<file path="src/rtl/strip_alloc_pkg.sv">
// Shared state encoding and fit helper for the strip width allocator and its scan unit.
package strip_alloc_pkg;

    typedef enum logic [1:0] {IDLE, SCAN, COMMIT, RESP} state_t;

    localparam int DEFAULT_STRIP_CAP = 128;

    // Evaluated at 32 bits so base + width can never wrap for any legal WIDTH_W.
    function automatic logic fits(input int unsigned base, input int unsigned width,
                                  input int unsigned cap);
        return (base + width) <= cap;
    endfunction

endpackage

</file>
<file path="src/rtl/strip_width_allocator_min_scan.sv">
// Sequential running-minimum unit: walks candidates 0..NUM-1, one per step, keeping the
// smallest enabled value; strict < keeps the lowest index on ties.
module strip_min_scan
    import strip_alloc_pkg::*;
#(
    parameter int NUM     = 3,
    parameter int WIDTH_W = 8,
    parameter int IDX_W   = $clog2(NUM)
) (
    input  logic               clk,
    input  logic               rst_n,
    input  logic               start,
    input  logic               step,
    input  logic               cand_en,
    input  logic [WIDTH_W-1:0] cand_w,
    output logic [IDX_W-1:0]   idx,
    output logic [WIDTH_W-1:0] best_w,
    output logic [IDX_W-1:0]   best_idx,
    output logic               best_valid,
    output logic               done
);

    assign done = step && (idx == IDX_W'(NUM - 1));

    always_ff @(posedge clk or negedge rst_n) begin
        if (!rst_n) begin
            idx        <= '0;
            best_w     <= '0;
            best_idx   <= '0;
            best_valid <= 1'b0;
        end else if (start) begin
            idx        <= '0;
            best_valid <= 1'b0;
        end else if (step) begin
            if (cand_en && (!best_valid || cand_w < best_w)) begin
                best_w     <= cand_w;
                best_idx   <= idx;
                best_valid <= 1'b1;
            end
            idx <= idx + IDX_W'(1);
        end
    end

endmodule

</file>
<file path="src/rtl/strip_width_allocator.sv">
// Strip occupancy tracker: serially finds the least-occupied enabled strip, checks the fit
// against STRIP_CAP, commits the new width and reports the placement over valid/ready.
module strip_width_allocator
    import strip_alloc_pkg::*;
#(
    parameter int NUM_STRIPS = 3,
    parameter int WIDTH_W    = 8,
    parameter int STRIP_CAP  = DEFAULT_STRIP_CAP,
    parameter int IDX_W      = $clog2(NUM_STRIPS)
) (
    input  logic                        clk,
    input  logic                        rst_n,
    input  logic [NUM_STRIPS-1:0]       strip_en,
    input  logic                        clear,
    input  logic                        req_valid,
    output logic                        req_ready,
    input  logic [WIDTH_W-1:0]          req_width,
    output logic                        resp_valid,
    input  logic                        resp_ready,
    output logic                        resp_ok,
    output logic [IDX_W-1:0]            resp_strip,
    output logic [WIDTH_W-1:0]          resp_base,
    output logic [NUM_STRIPS*WIDTH_W-1:0] occ_flat
);

    state_t state, state_nxt;

    logic [WIDTH_W-1:0]    occ [NUM_STRIPS];
    logic [NUM_STRIPS-1:0] en_lat;
    logic [WIDTH_W-1:0]    width_lat;

    logic [IDX_W-1:0]   scan_idx;
    logic [IDX_W-1:0]   best_idx;
    logic [WIDTH_W-1:0] best_w;
    logic               best_valid;
    logic               scan_done;
    logic               accept;
    logic               commit_ok;

    // Gated by rst_n so the request side reads not-ready while reset is held.
    assign req_ready  = rst_n && (state == IDLE) && !clear;
    assign accept     = req_valid && req_ready;
    assign resp_valid = (state == RESP);
    assign commit_ok  = best_valid && fits(32'(best_w), 32'(width_lat), 32'(STRIP_CAP));

    strip_min_scan #(
        .NUM     (NUM_STRIPS),
        .WIDTH_W (WIDTH_W),
        .IDX_W   (IDX_W)
    ) u_scan (
        .clk        (clk),
        .rst_n      (rst_n),
        .start      (accept),
        .step       (state == SCAN),
        .cand_en    (en_lat[scan_idx]),
        .cand_w     (occ[scan_idx]),
        .idx        (scan_idx),
        .best_w     (best_w),
        .best_idx   (best_idx),
        .best_valid (best_valid),
        .done       (scan_done)
    );

    always_ff @(posedge clk or negedge rst_n) begin
        if (!rst_n) state <= IDLE;
        else        state <= state_nxt;
    end

    always_comb begin
        state_nxt = state;
        unique case (state)
            IDLE:    if (accept)     state_nxt = SCAN;
            SCAN:    if (scan_done)  state_nxt = COMMIT;
            COMMIT:                  state_nxt = RESP;
            RESP:    if (resp_ready) state_nxt = IDLE;
            default:                 state_nxt = IDLE;
        endcase
    end

    // Request fields are sampled once at accept so later input changes cannot disturb a scan.
    always_ff @(posedge clk) begin
        if (accept) begin
            en_lat    <= strip_en;
            width_lat <= req_width;
        end
    end

    always_ff @(posedge clk or negedge rst_n) begin
        if (!rst_n) begin
            for (int i = 0; i < NUM_STRIPS; i++) occ[i] <= '0;
        end else if (state == IDLE && clear) begin
            for (int i = 0; i < NUM_STRIPS; i++) occ[i] <= '0;
        end else if (state == COMMIT && commit_ok) begin
            occ[best_idx] <= best_w + width_lat;
        end
    end

    always_ff @(posedge clk or negedge rst_n) begin
        if (!rst_n) begin
            resp_ok    <= 1'b0;
            resp_strip <= '0;
            resp_base  <= '0;
        end else if (state == COMMIT) begin
            resp_ok    <= commit_ok;
            resp_strip <= commit_ok ? best_idx : '0;
            resp_base  <= commit_ok ? best_w : '0;
        end else if (resp_valid && resp_ready) begin
            resp_ok    <= 1'b0;
            resp_strip <= '0;
            resp_base  <= '0;
        end
    end

    for (genvar g = 0; g < NUM_STRIPS; g++) begin : g_flat
        assign occ_flat[g*WIDTH_W +: WIDTH_W] = occ[g];
    end

endmodule

</file>
<file path="config.mk">
export PLATFORM = asap7
export DESIGN_NAME = strip_width_allocator
export DESIGN_NICKNAME = d
export VERILOG_FILES = /design/src/rtl/strip_alloc_pkg.sv /design/src/rtl/strip_width_allocator_min_scan.sv /design/src/rtl/strip_width_allocator.sv
export SDC_FILE = /design/constraint.sdc
export NUM_CORES = 1
export LEC_CHECK = 0
export ABC_AREA = 1
export BUFFER_PORTS_ARGS = -buffer_cell BUFx2_ASAP7_75t_R
export CAP_MARGIN = 0
export CORE_ASPECT_RATIO = 0.9
export CORE_MARGIN = 1
export CORE_UTILIZATION = 30
export CORNER = TC
export CTS_BUF_LIST = BUFx16f_ASAP7_75t_R
export CTS_CLUSTER_DIAMETER = 30
export CTS_CLUSTER_SIZE = 8
export DETAILED_ROUTE_END_ITERATION = 8
export GPL_TIMING_DRIVEN = 0
export PLACE_DENSITY = 0.57
export SLEW_MARGIN = 40
export SYNTH_ARGS = -nofsm -noshare
export SYNTH_HDL_FRONTEND = slang
export SYNTH_HIERARCHICAL = 1
export SYNTH_MINIMUM_KEEP_SIZE = 0
export SYNTH_SLANG_ARGS = --single-unit
</file>
<file path="constraint.sdc">
# times in ps, capacitances in fF
create_clock -name clk -period 780 [get_ports clk]
set_clock_uncertainty 10 [all_clocks]
set_input_delay 156 -clock clk [delete_from_list [all_inputs] [get_ports clk]]
set_output_delay 156 -clock clk [all_outputs]
set_load 2 [all_outputs]
</file>
; ---- Word level (Yosys, flattened, before mapping)
; Cells that the tools add are included.
[op_classes]
order_cmp = 6
n_eq_ne = 7
n_addsub = 3
n_bitwise = 3
mux = 27
n_reduce_logical = 21
[op_table]
columns = cell, count
row1 = $mux 24, 2
row2 = $mux 8, 6
row3 = $bwmux 24, 1
row4 = $bmux 8 s2, 1
row5 = $demux 8 s2, 1
row6 = $mux 2, 8
row7 = $logic_and 1x1->1, 10
row8 = $add 8x8->9, 1
row9 = $le 9x8->1 const B, 1
row10 = $add 8x8->8, 1
row11 = $lt 8x8->1, 1
row12 = $pmux 2 s4, 1
row13 = $reduce_bool 2->1, 4
row14 = $eq 2x2->1 const B, 3
row15 = $ge 3x3->1 const B, 2
row16 = $mux 1, 6
row17 = $not 2->3, 2
row18 = $reduce_and 3->1, 2
row19 = $ne 2x2->1 const B, 2
row20 = $lt 2x3->1 const B, 1
row21 = $lt 3x1->1 const B, 1
row22 = $add 2x1->2 const B, 1
row23 = $bmux 1 s2, 1
row24 = $eq 2x1->1 const B, 1
row25 = other kinds (6), 7
[word_totals]
word_cells = 80
in_bits = 16
register_bits = 61

; ---- Logic depth before layout (Yosys ltp)
; Gate-level depths: netlist of the first run.
[depth]
ltp_word = 10
mapped_depth = 22
depth_no_buf = 20

; ---- Modules after synthesis
; The synthesis of the first run kept the hierarchy.
[modules_own_cells]
columns = module, cells_per_inst, area_each_um2, n_inst
row1 = strip_width_allocator, 348, 47.677, 1
row2 = strip_min_scan, 114, 14.682, 1

; ---- Worst setup path after synthesis of the first run
; OpenSTA, ideal clock, no wires.
[synth_timing]
path_type = reg2reg
start = register u_scan.best_w[1]
end = register occ, in the netlist occ_flat[13]
stages_incl_launch_ff = 21
n_path_buf = 2
t_arrival_ps = 497.2
setup_time_ps = 21.8
t_required_ps = 748.2
path_slack_ps = 251.0
synth_period_minus_slack_ps = 529.0
path_cell_list = DFFASRHQNx1 INVx1 FAx1 INVx1 OAI21x1 AOI21x1 AO21x1 OA21x2 FAx1 NAND2x1 NOR2x1 INVx1 AOI21x1 OAI21x1 NOR2x1 NAND2x1 AOI21x1 BUFx12f BUFx12f NAND3x1 NAND2x2
[synth_between]
elab_chain_len = 5
[synth_lines]
columns = element, line
row1 = start: declaration, strip_width_allocator_min_scan.sv:17  ; output logic [WIDTH_W-1:0] best_w,
row2 = start signal: assignment, strip_width_allocator_min_scan.sv:36  ; best_w <= cand_w;
row3 = $add 8x8->9, strip_alloc_pkg.sv:11  ; return (base + width) <= cap;
row4 = $le 9x8->1, strip_alloc_pkg.sv:11
row5 = $logic_and 1x1->1, strip_width_allocator.sv:44  ; assign commit_ok = best_valid && fits(32'(best_w), 32'(width_lat), 32'(STRIP_CAP));
row6 = $logic_and 1x1->1, strip_width_allocator.sv:93  ; end else if (state == COMMIT && commit_ok) begin
row7 = $reduce_bool 2->1 (no line), -
row8 = end signal: indexed assignment, strip_width_allocator.sv:94  ; occ[best_idx] <= best_w + width_lat;
row9 = end: declaration, strip_width_allocator.sv:28  ; logic [WIDTH_W-1:0] occ [NUM_STRIPS];
; Several ways; a longest one is shown, not always the timed one. The select of a mux whose other input is x is not followed.
; A chain may end at the register's enable or synchronous reset.

; ---- Worst setup path after layout of the first run
[layout_timing]
start = register u_scan.best_w[1]
end = register occ, in the netlist occ_flat[8]
[layout_between]
elab_chain_len = 5
[layout_lines]
columns = element, line
row1 = $add 8x8->9, strip_alloc_pkg.sv:11
row2 = $le 9x8->1, strip_alloc_pkg.sv:11
row3 = $logic_and 1x1->1, strip_width_allocator.sv:44
row4 = $logic_and 1x1->1, strip_width_allocator.sv:93
row5 = $reduce_bool 2->1 (no line), -
; No other way between the ends.

==> results of run 1 <==
==> per-stage QoR <==
step                total power (uW)  area, sq um  utilization
floorplan                        551         64.5            -
global placement                 623         71.2        0.349
detailed placement               627         71.2        0.349
CTS                              753         74.5        0.365
global route                     781         75.1        0.368
finish                           750         75.1        0.368
==> flip-flops by register name, indices dropped and copies added, names as in the netlist <==
signal	flops
occ_flat	24
resp_base	8
u_scan/best_w	8
width_lat	8
en_lat	3
resp_strip	2
state	2
u_scan/best_idx	2
u_scan/idx	2
resp_ok	1
u_scan/best_valid	1
==> where the power goes <==
part | switching, uW | leakage (uW) | total [uW] | internal, uW
registers | 25.1 | 0.0101 | 161 | 136
logic | 289 | 0.0441 | 463 | 174
clock network | 44.8 | 0.00499 | 126 | 81.2
total | 359 | 0.0592 | 750 | 391
==> cell type report <==
cell class	instances	area share
Buffer	22	0.0352
Clock buffer	9	0.0385
Clock inverter	7	0.00563
Inverter	87	0.0563
Multi-Input combinational cell	290	0.443
Sequential cell	61	0.295
Tap cell	100	0.0388
Tie cell	50	0.0291
Timing Repair Buffer	54	0.0585
==> worst register-to-register path, stage delays in order (launching register included) <==
cell and delay [ps]:
DFFASRHQNx1 68, INVx1 52, FAx1 41, INVx1 25
OAI21x1 23, AOI21x1 24, AO21x1 22, OA21x2 25
FAx1 71, NAND2x1 26, NOR2x1 21, OAI21x1 13
AOI21x1 12, NAND2x1 13, OAI21x1 12, AOI21x1 41
BUFx6f 37, OAI21x1 21, NAND2x2 13
==> cell usage in the layout, fill, tap and decap left out, types with 8 or more instances in the layout <==
| cell type | n |
|---|---|
| NAND2x1 | 47 |
| DFFASRHQNx1 | 50 |
| INVx2 | 28 |
| OR3x1 | 13 |
| OAI21x1 | 47 |
| AOI21x1 | 12 |
| AND3x1 | 18 |
| NAND3x1 | 24 |
| AO22x2 | 10 |
| INVx1 | 62 |
| NAND2x2 | 23 |
| NOR2x1 | 23 |
| OA21x2 | 8 |
| DFFHQNx1 | 11 |
| BUFx16f | 10 |
| XOR2x2 | 8 |
| OA211x2 | 9 |
| TIEHIx1 | 50 |
| AO21x1 | 23 |
| BUFx2 | 62 |
==> logic make-up (layout without fill, tap and decap cells) <==
| group | Yosys count | in the layout | share of synthesized area |
|---|---|---|---|
| flops | 61 | 61 | 0.355 |
| fa+ha+maj | 3 | 3 | 0.00865 |
| buf+inv | 109 | 179 | 0.110 |
| simple gates | 155 | 155 | 0.269 |
| xor+xnor | 19 | 19 | 0.0503 |
| other cells | 2 | 50 | 0.00140 |
| compound gates | 113 | 113 | 0.205 |
==> worst min-delay path by stage <==
stage	to	slack, ps	start
final	u_scan/best_valid$_DFFE_PN0P_	55	u_scan/best_valid$_DFFE_PN0P_
after global routing	u_scan/best_valid$_DFFE_PN0P_	57	u_scan/best_valid$_DFFE_PN0P_
after CTS	u_scan/best_valid$_DFFE_PN0P_	55	u_scan/best_valid$_DFFE_PN0P_
after detailed placement	u_scan/best_valid$_DFFE_PN0P_	55	u_scan/best_valid$_DFFE_PN0P_
after global placement	u_scan/best_valid$_DFFE_PN0P_	55	u_scan/best_valid$_DFFE_PN0P_
after floorplan	u_scan/best_valid$_DFFE_PN0P_	50	u_scan/best_valid$_DFFE_PN0P_
==> per-layer routing <==
layer / up-vias / share of wire / GRT usage / routed length (um)
M4: 44 / 0.057 / 0.0181 / 77
M3: 153 / 0.48 / 0.121 / 648
M5: 0 / 0.032 / 0.0203 / 43
M7: - / 0 / 0 / 0
M6: 0 / 0 / 0 / 0
M2: 2295 / 0.43 / 0.145 / 571
M1: 1635 / - / - / -
==> results_dict.tcl, run 1 <==
set metrics [dict create \
    status "finished clean" \
    synth.largest_area_cell "DFFASRHQNx1" \
    path_depth 18 \
    vias 4127 \
    grt-ovfl-total 0 \
    tns_ps 0 \
    finalHoldViolations 0 \
    setup_ws_ps 191 \
    ys_seq_area_frac 0.355 \
    hold_depth 1 \
    path_max_fanout 10 \
    placed_cells 662 \
    gp_congestion 0.554 \
    cp_slowest_stage_delay_ps 70 \
    htree_levels 3 \
    timing.rr.start "u_scan/best_w[1]$_DFFE_PN0P_" \
    yosys_warnings 33 \
    syn_area_sq_um 62.4 \
    min_period_ps 589 \
    clkTransAtPathRegs_ps 10 \
    die_area_sq_um 270 \
    fmax_mhz 1700 \
    num_antenna_cells 0 \
    root_buffer "BUFx16f" \
    crit_top_cell "OAI21x1" \
    cp_cell_sequence "INVx1 > FAx1 > INVx1 > OAI21x1 > AOI21x1 > AO21x1 > OA21x2 > FAx1 > NAND2x1 > NOR2x1 > OAI21x1 > AOI21x1 > NAND2x1 > OAI21x1 > AOI21x1 > BUFx6f > OAI21x1 > NAND2x2" \
    relSlewSlack 0.660 \
    syn_inst 462 \
    critPathArrivalTime_ps 606 \
    ir_drop_mv 2.50 \
    layout-drive-gt1-share 0.326 \
    syn_to_final_growth_pct 20.4 \
    r2r-end "occ_flat[8]$_DFFE_PN0P_" \
    endpoint_kind "register" \
    first_global_vias 3954 \
    grt_use_total 0.0625 \
    synth_seq_cells 61 \
    whs_ps 55.2 \
    dp_hpwl_um 1060 \
    clock_sinks 61 \
    die_h_um 15.7 \
    wl_per_cell_um 1.97 \
    avgSynthCellArea_sq_um 0.135 \
    max_cap_violations 0 \
    cts_tree "built" \
    drt-vias-per-instance 6.07 \
    io_pins 53 \
    route.detailed.drc 0 \
    crit_path_start_kind "register" \
    yosysUniqueCellTypes 37 \
    wl_um 1340 \
    dr.pass1.iters 3 \
    hold_buffers 0 \
    critical_path.startpoint "u_scan/best_w[1]$_DFFE_PN0P_" \
    drtIter0Drc 66 \
    start_util 0.306 \
    core_area_sq_um 204 \
    multiInputGateArea_sq_um 33.2 \
    power.leakage_uw 0.0592 \
    rows 50 \
    grt_max_degree 52 \
    slowest_stage "FAx1" \
    synth.top_cell.area_share 0.304 \
    ant_nets 0 \
    final_cells 680 \
    place_ws_ps 190 \
    portBuffers 52 \
    synth_area_leaders "DFFASRHQNx1, OAI21x1, NAND2x1" \
    n_fill_cell 996 \
    min_path_type "register to register" \
    path_class "register to register" \
    grt_pass1_wl_um 2090 \
    clock_latency_ps 48 \
    die_x_um 17.2 \
    cp-endpoint "occ_flat[8]$_DFFE_PN0P_" \
    setup_viol 0 \
    worst_pin_slew_ps 109 \
    rsz0062_at_grt "no" \
    async_flop_share 0.820 \
    rr_worst_depth 18 \
    synth.most_common_cell "INVx1" \
    cts_inserted_buffers 9 \
    postCtsResizedCells 0 \
    cts_setup_buffers 0 \
    yosys-top-cells-count "INVx1, DFFASRHQNx1, NAND2x1, OAI21x1" \
    ff2ff_setup_slack_ps 191 \
    regArea_sq_um 22.2 \
    clk_path_buf_depth 2 \
    cp_top_family "compound AO/OA/AOI/OAI gates" \
    worst-path-buf-inv 3 \
    ys.flop_type "DFFASRHQNx1" \
    nets 593 \
    slew_violations 0 \
    post-route-period-util 0.755 \
    required_ps 797 \
    powerDensity_nw_per_um2 9990 \
]
No activity file was read; power rests on OpenSTA's default activity.
==> inputs of run 2 (changes only) <==
==> constraint.sdc (replaced) <==
# times in ps, capacitances in fF
create_clock -name clk -period 560 [get_ports clk]
set_clock_uncertainty 10 [all_clocks]
set_input_delay 112 -clock clk [delete_from_list [all_inputs] [get_ports clk]]
set_output_delay 112 -clock clk [all_outputs]
set_load 2 [all_outputs]
==> run 2 against run 1 <==
  * Count of clock-buffer cells in the layout unchanged
  * Setup slack worse by 170 ps
  * Total power is 40% higher
  * Clock power increased by 39%
  * Critical endpoint is now occ_flat[5]$_DFFE_PN0P_
  * Core utilization grew 0.29 points
  * Routed wire length grew 0.30%
  * Sequential cell count is the same
  * First-iteration DRC count down 20%
==> results_dict.tcl, run 2 (same netlist as run 1, synthesis figures left out) <==
set metrics [dict create \
    ant_nets 0 \
    setup_viol 0 \
    nets 599 \
    clock_latency_ps 48 \
    vias 4175 \
    num_antenna_cells 0 \
    cts_tree "built" \
    dr_wl_m3_um 650 \
    required_ps 577 \
    gp_congestion 0.554 \
    cp_cell_sequence "INVx1 > NOR2x1 > AOI21x1 > AO21x1 > OA21x2 > FAx1 > BUFx3 > NAND2x1 > NOR2x1 > INVx1 > AOI21x1 > OAI21x1 > NOR2x1 > NAND2x1 > AOI21x1 > BUFx12f > BUFx12f > NAND3x1 > NAND2x2" \
    r2r-end "occ_flat[5]$_DFFE_PN0P_" \
    grt_pass1_wl_um 2090 \
    portBuffers 52 \
    start_util 0.306 \
    wl_um 1350 \
    dp_hpwl_um 1060 \
    status "finished clean" \
    tns_ps 0 \
    ir_drop_mv 3.52 \
    max_cap_violations 0 \
    grt_use_total 0.0626 \
    grt-ovfl-total 0 \
    regArea_sq_um 22.2 \
    first_global_vias 3970 \
    placed_cell_area_sq_um 71.2 \
    ff2ff_setup_slack_ps 26 \
    crit_path_start_kind "register" \
    die_area_sq_um 270 \
    layout_common_cells "BUFx2, INVx1, DFFASRHQNx1, TIEHIx1" \
    die_x_um 17.2 \
    relSlewSlack 0.662 \
    hold_buffers 0 \
    cp_slowest_stage_delay_ps 83 \
    dr_wl_m4_um 82 \
    slew_violations 0 \
    layout-drive-gt1-share 0.340 \
    fmax_mhz 1870 \
    rsz0062_at_grt "no" \
    final_area_sq_um 75.7 \
    rows 50 \
    drtIter0Drc 53 \
    post-route-period-util 0.954 \
    grt_max_degree 52 \
    path_max_fanout 10 \
    min_path_type "input pin to asynchronous set/reset pin" \
    finalHoldViolations 0 \
    clk_path_buf_depth 2 \
    dr.pass1.iters 2 \
    slowest_stage "DFFASRHQNx1" \
    wl_m2_um 569 \
    power.leakage_uw 0.0603 \
    endpoint_kind "register" \
    htree_levels 3 \
    syn_to_final_growth_pct 21.3 \
    largest_reg_flops 24 \
    route.detailed.drc 0 \
    wl_per_cell_um 1.96 \
    multiInputGateArea_sq_um 33.2 \
    path_class "register to register" \
    n_fill_cell 995 \
    worst_pin_slew_ps 108 \
    io_pins 53 \
    min_period_ps 534 \
    root_buffer "BUFx16f" \
    critPathArrivalTime_ps 551 \
    cts_inserted_buffers 9 \
    drt-vias-per-instance 6.09 \
    powerDensity_nw_per_um2 13900 \
    final_common_cell "BUFx2" \
    clock_sinks 61 \
    die_h_um 15.7 \
    timing.rr.start "u_scan/best_w[3]$_DFFE_PN0P_" \
    core_area_sq_um 204 \
    clkTransAtPathRegs_ps 10 \
    rr_worst_depth 19 \
    critical_path.startpoint "u_scan/best_w[3]$_DFFE_PN0P_" \
]
==> run 2: power by group <==
group          switching, uW  leakage, uW  internal [uW]
combinational            404       0.0453            247
sequential              35.4       0.0101            189
clock                   62.4      0.00499            113
total                    502       0.0603            549
==> run 2: how the worst max path moves through the flow <==
stage / endpoint / slack, ps / depth (start not counted)
final: occ_flat[5]$_DFFE_PN0P_ / 26 / 19
after global routing: occ_flat[5]$_DFFE_PN0P_ / 0.9 / 23
after CTS: occ_flat[21]$_DFFE_PN0P_ / 5 / 21
after detailed placement: occ_flat[22]$_DFFE_PN0P_ / -30 / 18
after global placement: occ_flat[9]$_DFFE_PN0P_ / -27 / 18
after floorplan: occ_flat[13]$_DFFE_PN0P_ / 31 / 20
==> run 2: timing repair <==
action	4_1_cts	5_1_grt
gates resized for setup	2	3
setup endpoints to repair	33	31
pin swaps	1	1
setup buffers	2	4
hold endpoints to repair	0	0
==> run 2: area by class of cell <==
| class | instances | share of cell area |
|---|---|---|
| inverter | 87 | 0.0568 |
| tie | 50 | 0.0289 |
| tap | 100 | 0.0385 |
| buffer | 22 | 0.0349 |
| multi-input combinational | 290 | 0.439 |
| clock buffer | 9 | 0.0382 |
| sequential | 61 | 0.293 |
| timing repair buffer | 60 | 0.0649 |
| clock inverter | 7 | 0.00559 |
==> run 2: critical path: cells and delay by family (launching register included) <==
family                     cells  cell delay [ps]
DFF                            1               83
buffers and inverters          5              136
adders and majority gates      1               45
AOI/OAI and AO/OA              6              116
and+or+nand+nor                7              115
==> run 2: layer usage <==
layer	global-route usage	share of wire	vias up
M4	0.0181	0.061	46
M6	0	0	0
M3	0.121	0.48	170
M2	0.146	0.42	2310
M1	-	-	1647
M5	0.0203	0.032	2
M7	0	0	-
==> run 2: through the flow <==
step / hold WS (ps) / setup slack [ps] / instances / power, uW / util
after floorplan: 50.1 / 31.0 / 510 / 768 / -
final: 52.1 / 25.7 / 686 / 1050 / 0.371
after global placement: 54.5 / -27.3 / 662 / 867 / 0.349
after detailed placement: 55.0 / -29.8 / 662 / 873 / 0.349
after CTS: 54.9 / 4.91 / 680 / 1050 / 0.366
after global routing: 52.0 / 0.918 / 686 / 1090 / 0.371
